[config.mk]
export PLATFORM = ihp-sg13g2
export DESIGN_NAME = vec_mem_sequencer
export DESIGN_NICKNAME = d
export VERILOG_FILES = /design/src/rtl/vec_mem_sequencer.sv
export SDC_FILE = /design/constraint.sdc
export NUM_CORES = 1
export LEC_CHECK = 0
export BUFFER_PORTS_ARGS = -buffer_cell sg13g2_buf_1
export CAP_MARGIN = 10
export CORE_UTILIZATION = 60
export DETAILED_ROUTE_END_ITERATION = 16
export GPL_ROUTABILITY_DRIVEN = 0
export PLACE_DENSITY = 0.95
export SETUP_SLACK_MARGIN = 0.4
export SLEW_MARGIN = 5
export SYNTH_ARGS = -nofsm -noshare
export SYNTH_HDL_FRONTEND = slang
export SYNTH_SLANG_ARGS = --single-unit
[constraint.sdc]
create_clock -name clk -period 6.5 [get_ports clk]
set_input_delay 0.975 -clock clk [delete_from_list [all_inputs] [get_ports clk]]
set_output_delay 0.975 -clock clk [all_outputs]
set_load 0.01 [all_outputs]
[src/rtl/vec_mem_sequencer.sv]
// vec_mem_sequencer: element-wise vector engine over a dual-port DMem.
// Walks vectors A and B, computes op(a, b) per element and writes the
// result to the destination vector, three cycles per element
// (RD -> WT -> WR). Port A is read-only; port B reads B then writes the result.
// Optional build macro VEC_STRIDE_EN adds per-vector address strides
// (stride_a, stride_b, stride_d); without it every stride is 1.
module vec_mem_sequencer #(
  parameter int ADDR_W = 10,
  parameter int DATA_W = 16,
  parameter int LEN_W  = 16
) (
  input  logic              clk,
  input  logic              reset,
  input  logic              start,
  input  logic [3:0]        op,
  input  logic [15:0]       src_a,
  input  logic [15:0]       src_b,
  input  logic [15:0]       dst,
  input  logic [LEN_W-1:0]  len,
`ifdef VEC_STRIDE_EN
  input  logic [15:0]       stride_a,
  input  logic [15:0]       stride_b,
  input  logic [15:0]       stride_d,
`endif
  output logic              busy,
  output logic              done,
  output logic              err,
  output logic [LEN_W-1:0]  elem_idx,
  output logic [ADDR_W-1:0] mem_addra,
  input  logic [DATA_W-1:0] mem_douta,
  output logic              mem_web,
  output logic [ADDR_W-1:0] mem_addrb,
  output logic [DATA_W-1:0] mem_dinb,
  input  logic [DATA_W-1:0] mem_doutb
);

  localparam logic [2:0] IDLE = 3'd0;
  localparam logic [2:0] RD   = 3'd1;
  localparam logic [2:0] WT   = 3'd2;
  localparam logic [2:0] WR   = 3'd3;
  localparam logic [2:0] FIN  = 3'd4;

  localparam logic [3:0] OP_ADD  = 4'd0;
  localparam logic [3:0] OP_SUB  = 4'd1;
  localparam logic [3:0] OP_AND  = 4'd2;
  localparam logic [3:0] OP_OR   = 4'd3;
  localparam logic [3:0] OP_XOR  = 4'd4;
  localparam logic [3:0] OP_COPY = 4'd5;

  logic [2:0]        state;
  logic [3:0]        opR;
  logic [LEN_W-1:0]  lenR;
  logic [LEN_W-1:0]  idx;
  logic [ADDR_W-1:0] ptrA;
  logic [ADDR_W-1:0] ptrB;
  logic [ADDR_W-1:0] ptrD;
  logic [DATA_W-1:0] opa;
  logic [DATA_W-1:0] opb;
  logic [DATA_W-1:0] result;
  logic              errR;
  logic              illegalOp;
  logic              lastElem;

  // Per-element address increments: running accumulators instead of i*stride.
  logic [ADDR_W-1:0] stepA;
  logic [ADDR_W-1:0] stepB;
  logic [ADDR_W-1:0] stepD;
  logic              unusedBits;

`ifdef VEC_STRIDE_EN
  // Strides are captured at start so the caller may change them mid-run.
  always_ff @(posedge clk or negedge reset) begin
    if (!reset) begin
      stepA <= '0;
      stepB <= '0;
      stepD <= '0;
    end else if (state == IDLE && start) begin
      stepA <= stride_a[ADDR_W-1:0];
      stepB <= stride_b[ADDR_W-1:0];
      stepD <= stride_d[ADDR_W-1:0];
    end
  end

  assign unusedBits = ^{src_a[15:ADDR_W], src_b[15:ADDR_W], dst[15:ADDR_W],
                        stride_a[15:ADDR_W], stride_b[15:ADDR_W], stride_d[15:ADDR_W]};
`else
  assign stepA = ADDR_W'(1);
  assign stepB = ADDR_W'(1);
  assign stepD = ADDR_W'(1);

  assign unusedBits = ^{src_a[15:ADDR_W], src_b[15:ADDR_W], dst[15:ADDR_W]};
`endif

  assign illegalOp = (op > OP_COPY);
  assign lastElem  = (idx == lenR - LEN_W'(1));

  // Sequencer state, latched command, element pointers and operand capture.
  // NOTE: sequential state uses non-blocking assignments so every register
  // samples the pre-edge values; the async reset clears them immediately.
  always_ff @(posedge clk or negedge reset) begin
    if (!reset) begin
      state <= IDLE;
      opR   <= '0;
      lenR  <= '0;
      idx   <= '0;
      ptrA  <= '0;
      ptrB  <= '0;
      ptrD  <= '0;
      opa   <= '0;
      opb   <= '0;
      errR  <= 1'b0;
    end else begin
      case (state)
        IDLE: begin
          if (start) begin
            opR  <= op;
            lenR <= len;
            idx  <= '0;
            ptrA <= src_a[ADDR_W-1:0];
            ptrB <= src_b[ADDR_W-1:0];
            ptrD <= dst[ADDR_W-1:0];
            errR <= illegalOp;
            if (illegalOp || len == '0) state <= FIN;
            else                        state <= RD;
          end
        end
        RD: state <= WT;
        WT: begin
          // Registered BRAM outputs for the RD addresses are valid now.
          opa   <= mem_douta;
          opb   <= mem_doutb;
          state <= WR;
        end
        WR: begin
          if (lastElem) begin
            state <= FIN;
          end else begin
            idx   <= idx + LEN_W'(1);
            ptrA  <= ptrA + stepA;
            ptrB  <= ptrB + stepB;
            ptrD  <= ptrD + stepD;
            state <= RD;
          end
        end
        FIN:     state <= IDLE;
        default: state <= IDLE;
      endcase
    end
  end

  // Element function, modulo 2^DATA_W; SUB simply wraps.
  // NOTE: always_comb gets a default assignment first so no path can infer a latch.
  always_comb begin
    result = '0;
    case (opR)
      OP_ADD:  result = opa + opb;
      OP_SUB:  result = opa - opb;
      OP_AND:  result = opa & opb;
      OP_OR:   result = opa | opb;
      OP_XOR:  result = opa ^ opb;
      OP_COPY: result = opa;
      default: result = '0;
    endcase
  end

  // Port B carries the B-vector read address except in WR, where it writes.
  assign mem_addra = ptrA;
  assign mem_addrb = (state == WR) ? ptrD : ptrB;
  assign mem_web   = (state == WR);
  assign mem_dinb  = result;
  assign busy      = (state != IDLE);
  assign done      = (state == FIN);
  assign err       = errR;
  assign elem_idx  = idx;

endmodule

==> metrics, run 1 <==
first-pass GRT wire length=47.6 mm; TNS Setup=0 ns; Max Used Layer=Metal4; worst-path cell chain=nor4_2 -> nand3_1 -> buf_1 -> or3_1 -> nand4_1 -> and2_1 -> nor2_1 -> o21ai_1 -> nand4_1 -> a221oi_1 -> nor2b_1 -> nor4_1 -> or4_1 -> buf_1; Max transition margin=81.3%; P&R area growth vs syn=12.4%; Routed Wire Length=30.0 mm; TritonCTS clock tree=built; Arr. time, crit path=3.03 ns; max-slew violation count=0; Root Buffer=buf_8; die footprint=34,600 um^2; Leak Pwr=522 nW; reg2reg path depth=14; FF-to-FF setup slack=3.55 ns; RSZ-0062 raised after global routing=false; hold_buf cts=0; Residual DRC=0; Hold Fails Final Rpt=0; Worst-Margin Slew=0.468 ns; Tcrit/Tclk final=61.6%; Post-DP Area=14,600 um^2; Tot GR Track Use=11.7%; CTS max path bufs=2; DP HPWL=22.9 mm; Pre-antenna DRT Iters=4; crit-path max FO=8; share of post-route cells with drive strength above 1=2.18%; P_sw=1.60 mW; Post-CTS Resized=0; synthesized area per cell=14.0 um^2; hold depth=2; CP endpoint kind=output port; postcts setup bufs=0; cells after synthesis=981; clk sinks=102; pin count of the biggest net entering global routing=17; Seq cells post-synth=102; Cell Int Power=2.50 mW; Final ANT Viol Nets=0; post-layout min period=4.00 ns; Finished Cell Area=15,400 um^2; via count=7,687; H-Tree Depth=4; Final setup viols=0; status=complete, but fails checks; reg2reg start=lenR[0]; antenna cells=0; 1st-iter DRT viols=619; mapped cell area=13,700 um^2; fin nets=1,240; Setup Skew=0.0115 ns; Comb pwr share=51.6%; VDD IR max=2.91 mV; clock buffer count from CTS=17; Power Density=267 nW/um^2; Reg clk slew, reported paths=0.03 ns; initial antenna violation count=0; Max Freq=250 MHz; tap cell count=0; Crit. Startpoint=opb[2]; row cnt=39; Finished Layout Cells=1,145; Sw Ratio=39.0%; critical path type=reg2out; failing checks=max-fanout violations; post-synthesis sequential area ratio=36.5%; placed cells=1,118; Worst-Skew Late Latency=0.31 ns; Metal2 WL=15.6 mm; Crit-path slowest cell=nand3_1; Die Width=186 um; WL/cell=26.2 um; chip height=186 um; floorplan core area=22,200 um^2; Worst setup endpoint=mem_dinb[14]; Metal3 WL post-DR=12.4 mm; syn nets=1,084; data required time at the worst endpoint=5.52 ns; global route overflow=0; Min-Delay Path Class=reg2reg; post-synth cell types=32; I/O pin total=159; Warnings, synthesis=1; vias in the first global route=7,309; PortBufs=140; max-cap viol count=0; Post-Route Utilization=69.3%; critical path startpoint category=flop; r2r endpoint=elem_idx[14]; Critical Path Max Stage Delay=0.46 ns; Via density=6.71; Metal4 Routed Length=1.99 mm; Clk pwr share=13.8%; Initial Util=61.7%; max-fanout violation count=1; Flop pwr share=34.6%
[placed cells by master, fill, tap and decap left out, types with 3 or more instances in the layout]
cell	instances
or3_1	5
and2_1	29
nand4_1	10
nand3b_1	5
mux2_1	48
nor3_1	15
and3_1	7
o21ai_1	143
nor4_2	4
a21oi_1	72
a21o_1	23
nor2_1	61
or2_1	21
nor2b_1	13
buf_1	235
a22oi_1	13
inv_1	63
or4_1	3
buf_16	16
nand2_1	87
xor2_1	16
a221oi_1	41
nand2b_1	12
xnor2_1	45
nor4_1	9
dfrbpq_1	102
nand3_1	42
[cells by family (layout without fill, tap and decap cells)]
family | count (synthesis) | after routing | share of synthesized area (%)
buf+inv | 151 | 315 | 7.98
simple gates | 327 | 327 | 21.0
compound gates | 292 | 292 | 21.7
mux | 48 | 48 | 6.36
flops | 102 | 102 | 36.5
xor+xnor | 61 | 61 | 6.46
[cells in the mapped netlist (all sizes together)]
cell	count	area share, %
o21ai	143	9.5
dfrbpq	102	36
a221oi	41	4.3
nor2b	14	0.95
nand3	42	2.8
a21oi	72	4.8
nand4	10	0.79
nand2	88	4.7
and3	7	0.65
nor4	13	1.4
or4	3	0.32
xnor2	45	4.8
or2	21	1.4
nand2b	12	0.79
inv	53	2.1
mux2	48	6.4
a21o	23	2.1
a22oi	13	1.0
buf	98	5.9
nand3b	5	0.46
nor2	62	3.3
nor3	16	1.1
and2	29	1.9
xor2	16	1.7
or3	5	0.46
[flip-flops by register name, indices dropped and copies added (netlist names)]
signal,flops
opb,16
ptrB,10
lenR,16
mem_addra,10
opa,16
state,3
ptrD,10
opR,4
elem_idx,16
err,1
[power groups by stage]
stage | Combinational [mW] | Clock, mW | Sequential, mW
2_1_floorplan | 1.69 | 0 | 1.31
6_report | 2.12 | 0.565 | 1.42
3_3_place_gp | 1.99 | 0 | 1.41
5_1_grt | 2.33 | 0.598 | 1.45
4_1_cts | 2.11 | 0.572 | 1.42
3_5_place_dp | 2.07 | 0 | 1.42
[worst max-delay path, delay by kind of cell, from the launching register on]
kind	cells	cell delay (ns)
compound gates	2	0.33
buf+inv	2	0.29
flops	1	0.25
simple gates	10	1.85
[layer usage]
layer / vias to the layer above / GRT usage, %
Metal1: 3810 / -
Metal2: 3514 / 31.6
Metal3: 363 / 16.6
Metal4: 0 / 0.116
Metal5: - / 0
[how the worst min path moves through the flow]
stage	slack, ns	start	endpoint
2_1_floorplan	0.26	state[2]	state[0]
3_3_place_gp	0.27	err	err
3_5_place_dp	0.28	err	err
4_1_cts	0.28	err	err
5_1_grt	0.30	err	err
6_report	0.28	err	err
[area by class of cell]
type / instances / area [um^2]
Clock inverter: 10 / 54.4
Fill cell: 1044 / 6810
Clock buffer: 17 / 749
Sequential cell: 102 / 5000
Multi-Input combinational cell: 728 / 7610
Inverter: 53 / 288
Timing Repair Buffer: 235 / 1710
[stage by stage]
step / total power, mW / hold WS [ns] / setup slack, ns
floorplan: 3.00 / 0.264 / 3.53
global placement: 3.41 / 0.269 / 2.95
detailed placement: 3.49 / 0.277 / 2.87
CTS: 4.10 / 0.285 / 2.51
global route: 4.38 / 0.298 / 2.16
finish: 4.11 / 0.283 / 2.50
No activity file was read; power rests on OpenSTA's default activity.
==> run 2: changes to the inputs <==
--- a/config.mk
+++ b/config.mk
@@ -7,10 +7,10 @@
 export LEC_CHECK = 0
 export BUFFER_PORTS_ARGS = -buffer_cell sg13g2_buf_1
 export CAP_MARGIN = 10
-export CORE_UTILIZATION = 60
+export CORE_UTILIZATION = 58
 export DETAILED_ROUTE_END_ITERATION = 16
 export GPL_ROUTABILITY_DRIVEN = 0
-export PLACE_DENSITY = 0.95
+export PLACE_DENSITY = 0.94
 export SETUP_SLACK_MARGIN = 0.4
 export SLEW_MARGIN = 5
 export SYNTH_ARGS = -nofsm -noshare
==> constraint.sdc (replaced) <==
create_clock -name clk -period 4.13 [get_ports clk]
set_input_delay 0.6195 -clock clk [delete_from_list [all_inputs] [get_ports clk]]
set_output_delay 0.6195 -clock clk [all_outputs]
set_load 0.01 [all_outputs]
==> metrics, run 2 (synthesis results as in run 1) <==
status=complete, but fails checks; failing checks=max-fanout violations; first-pass GRT wire length=46.7 mm; Max Freq=289 MHz; Finished Cell Area=15,400 um^2; via count=7,555; Metal4 Routed Length=1.67 mm; initial antenna violation count=0; Metal3 WL post-DR=12.0 mm; Pre-antenna DRT Iters=5; chip height=189 um; data required time at the worst endpoint=3.51 ns; share of post-route cells with drive strength above 1=2.35%; Metal2 WL=15.4 mm; die footprint=35,600 um^2; clock buffer count from CTS=17; Die Width=189 um; Reg area=5000 um^2; Root Buffer=buf_8; startpoint of the worst hold path=state[2]; Final ANT Viol Nets=0; Setup Skew=0.00887 ns; PortBufs=140; clk sinks=102; RSZ-0062 raised after global routing=false; Layout fillers=1,117; most common cell after layout, fill and taps aside=buf_1; WL/cell=25.4 um; Hold Fails Final Rpt=0; CTS max path bufs=2; post-layout min period=3.46 ns; CP endpoint kind=output port; Min-Delay Path Class=reg2reg; Worst-Skew Late Latency=0.30 ns; tap cell count=0; floorplan core area=23,200 um^2; I/O pin total=159; DP HPWL=23.0 mm; Reg clk slew, reported paths=0.03 ns; Tcrit/Tclk final=83.8%; critical path startpoint category=flop; antenna cells=0; Post-DP Area=14,600 um^2; Final setup viols=0; Via density=6.58; Crit. Startpoint=opR[1]; Initial Util=59.2%; Max transition margin=83.3%; hold_buf cts=0; commonest cells after routing, fill and taps aside=buf_1, o21ai_1, dfrbpq_1; fin nets=1,243; pin count of the biggest net entering global routing=17; Routed Wire Length=29.2 mm; Tot GR Track Use=11.0%; multi-input logic area=7610 um^2; max-slew violation count=0; Arr. time, crit path=2.84 ns; max-fanout violation count=1; row cnt=40; Worst-Margin Slew=0.418 ns; reg2reg start=lenR[0]; global route overflow=0; TNS Setup=0 ns; P&R area growth vs syn=12.7%; Residual DRC=0; vias in the first global route=7,282; 1st-iter DRT viols=548; crit-path max FO=8; critical path type=reg2out; max-cap viol count=0; TritonCTS clock tree=built; H-Tree Depth=4
[run 2: cell types whose count changed in the layout (fill, tap and decap cells not counted), sizes merged]
cell  change
buf       +3
[run 2: area by class of cell]
class	count	share of cell area [%]
clock buffer	17	4.85
clock inverter	10	0.352
inverter	53	1.87
multi-input combinational	728	49.3
sequential	102	32.4
timing repair buffer	238	11.3
[run 2: repair_timing]
item                                    4_1_cts  5_1_grt
gates resized for setup                       0        0
endpoints found under the setup margin        0        4
setup buffers                                 0        4
[run 2: worst max-delay path, stage by stage, from the launching register on]
cell      delay [ns]
dfrbpq_1        0.18
buf_1           0.14
nor3_2          0.25
buf_1           0.21
a22oi_1         0.15
xor2_1          0.16
o21ai_1         0.09
a221oi_1        0.28
or3_1           0.18
nand4_1         0.13
nand4_1         0.08
buf_4           0.11
a21oi_1         0.07
or2_1           0.13
a221oi_1        0.14
or4_1           0.14
buf_1           0.10
[run 2: stage by stage]
stage	util [%]	instances	hold WS (ns)	setup slack, ns
floorplan	-	981	0.264	1.52
global placement	63.0	1117	0.270	1.01
detailed placement	63.0	1117	0.292	0.944
CTS	66.5	1144	0.298	0.562
global route	66.7	1148	0.332	0.409
finish	66.7	1148	0.303	0.670
[run 2: routing by layer]
layer	vias up	part of all wire [%]	global-route usage (%)
Metal5	-	0.30	0
Metal4	12	5.7	0.239
Metal3	289	41	15.5
Metal2	3439	53	30.1
Metal1	3815	-	-
[run 2: final timing paths]
| check | slack, ns | cells past startpoint | end |
|---|---|---|---|
| setup / recovery | 0.67 | 16 | mem_dinb[14] |
| min in group asynchronous | 0.65 | 1 | elem_idx[6] |
| hold / removal | 0.30 | 1 | state[1] |
| max in group asynchronous | 2.54 | 5 | opa[10] |
| hold reg to reg | 0.30 | 1 | state[1] |
| setup reg to reg | 1.36 | 12 | ptrB[5] |
Power of run 2 is left out: the tool's default activity adds up to more than one toggle a clock period on the data nets, which glitch-free logic cannot reach.
==> run 3: changes to the inputs <==
==> constraint.sdc (replaced) <==
create_clock -name clk -period 3.4 [get_ports clk]
set_input_delay 0.51 -clock clk [delete_from_list [all_inputs] [get_ports clk]]
set_output_delay 0.51 -clock clk [all_outputs]
set_load 0.01 [all_outputs]
==> metrics, run 3 (synthesis results as in run 1) <==
hold depth=2; TNS Setup=0 ns; Critical Path Max Stage Delay=0.21 ns; Worst-Margin Slew=0.504 ns; startpoint of the worst hold path=err; 1st-iter DRT viols=568; Max Freq=327 MHz; Tot GR Track Use=11.1%; antenna cells=0; pin count of the biggest net entering global routing=17; data required time at the worst endpoint=2.89 ns; P&R area growth vs syn=15.5%; CP delay by family, top=compound AO/OA/AOI/OAI gates; Routed Wire Length=29.9 mm; first-pass GRT wire length=47.1 mm; via count=7,687; floorplan core area=23,200 um^2; reg2reg path depth=14; Final ANT Viol Nets=0; Root Buffer=buf_8; WL/cell=25.3 um; RSZ-0062 raised after global routing=true; max-cap viol count=0; crit-path max FO=7; post-layout min period=3.06 ns; failing checks=max-fanout violations; max-fanout violation count=1; Worst-Skew Late Latency=0.30 ns; CP dominant cell by count=a221oi_1; worst-path cell chain=buf_8 -> nor3_2 -> buf_2 -> buf_8 -> a22oi_1 -> buf_1 -> o21ai_1 -> a221oi_1 -> nand3b_1 -> nand4_1 -> nand4_1 -> buf_4 -> a221oi_1 -> nor2b_1 -> a221oi_1 -> o21ai_1 -> buf_2; critical path startpoint category=flop; fin nets=1,276; Min-Delay Endpoint=err; reg2reg start=lenR[0]; vias in the first global route=7,275; Arr. time, crit path=2.55 ns; clock buffer count from CTS=17; Layout fillers=1,067; die footprint=35,600 um^2; Die Width=189 um; PortBufs=140; Bufs and invs on worst path=6; chip height=189 um; H-Tree Depth=4; Max transition margin=79.9%; tap cell count=0; CP endpoint kind=output port; global route overflow=0; CTS max path bufs=2; Via density=6.51; Initial Util=59.2%; Crit-path slowest cell=a221oi_1; row cnt=40; TritonCTS clock tree=built; commonest cells after routing, fill and taps aside=buf_1, o21ai_1, dfrbpq_1; max-slew violation count=0; I/O pin total=159; r2r endpoint=ptrB[7]; share of post-route cells with drive strength above 1=4.66%; critical path type=reg2out; Setup Skew=0.00314 ns; Hold Fails Final Rpt=0; Tcrit/Tclk final=89.9%; hold_buf cts=0; initial antenna violation count=0; status=complete, but fails checks; Final setup viols=0; DP HPWL=23.0 mm; clk sinks=102; Min-Delay Path Class=reg2reg; Pre-antenna DRT Iters=4; most common cell after layout, fill and taps aside=buf_1; FF-to-FF setup slack=0.76 ns; Reg clk slew, reported paths=0.03 ns; Residual DRC=0
run 3: cell count changes in the layout (fill, tap and decap cells not counted), sizes merged:
cell  delta
buf     +33
run 3: metrics by stage:
stage	hold WS, ns	worst slack, ns	area [um^2]	std cells	util [%]
5_1_grt	0.315	0.187	15800	1181	68.4
4_1_cts	0.300	0.382	15500	1155	67.1
2_1_floorplan	0.264	0.897	13700	981	-
3_5_place_dp	0.284	0.458	14600	1117	63.0
6_report	0.293	0.345	15800	1181	68.4
3_3_place_gp	0.273	0.483	14600	1117	63.0
run 3: area by class of cell:
type	instances	area, um^2	share of cell area, %
Multi-Input combinational cell	728	7660	48.4
Sequential cell	102	5010	31.6
Clock buffer	17	749	4.74
Timing Repair Buffer	271	2060	13.0
Inverter	53	288	1.82
Clock inverter	10	54.4	0.344
run 3: repair_timing:
action	CTS	global route
gates resized for setup	9	17
setup endpoints to repair	7	24
setup buffers	11	26
pin swaps	11	20
run 3: routing by layer:
metal   wire, um  global-route usage, %  vias up  part of all wire [%]
Metal2     15700                   29.8     3431                    52
Metal1         -                      -     3887                     -
Metal4      1900                  0.100        2                   6.4
Metal3     12300                   16.1      367                    41
Metal5        21                      0        -                 0.070
run 3: tightest hold or removal path: stages, from the launching register on:
cell and delay [ns]:
dfrbpq_1 0.17, nand2_1 0.03, o21ai_1 0.05
run 3: worst max-delay path by stage:
stage,cells past startpoint,slack (ns),endpoint,start
floorplan,16,0.90,mem_dinb[14],opR[1]
global placement,15,0.48,mem_dinb[14],opR[1]
detailed placement,15,0.46,mem_dinb[15],opR[1]
CTS,16,0.38,mem_dinb[15],opR[1]
global route,17,0.19,mem_dinb[15],opR[1]
finish,17,0.34,mem_dinb[15],opR[1]
Power of run 3 is left out for the same reason.
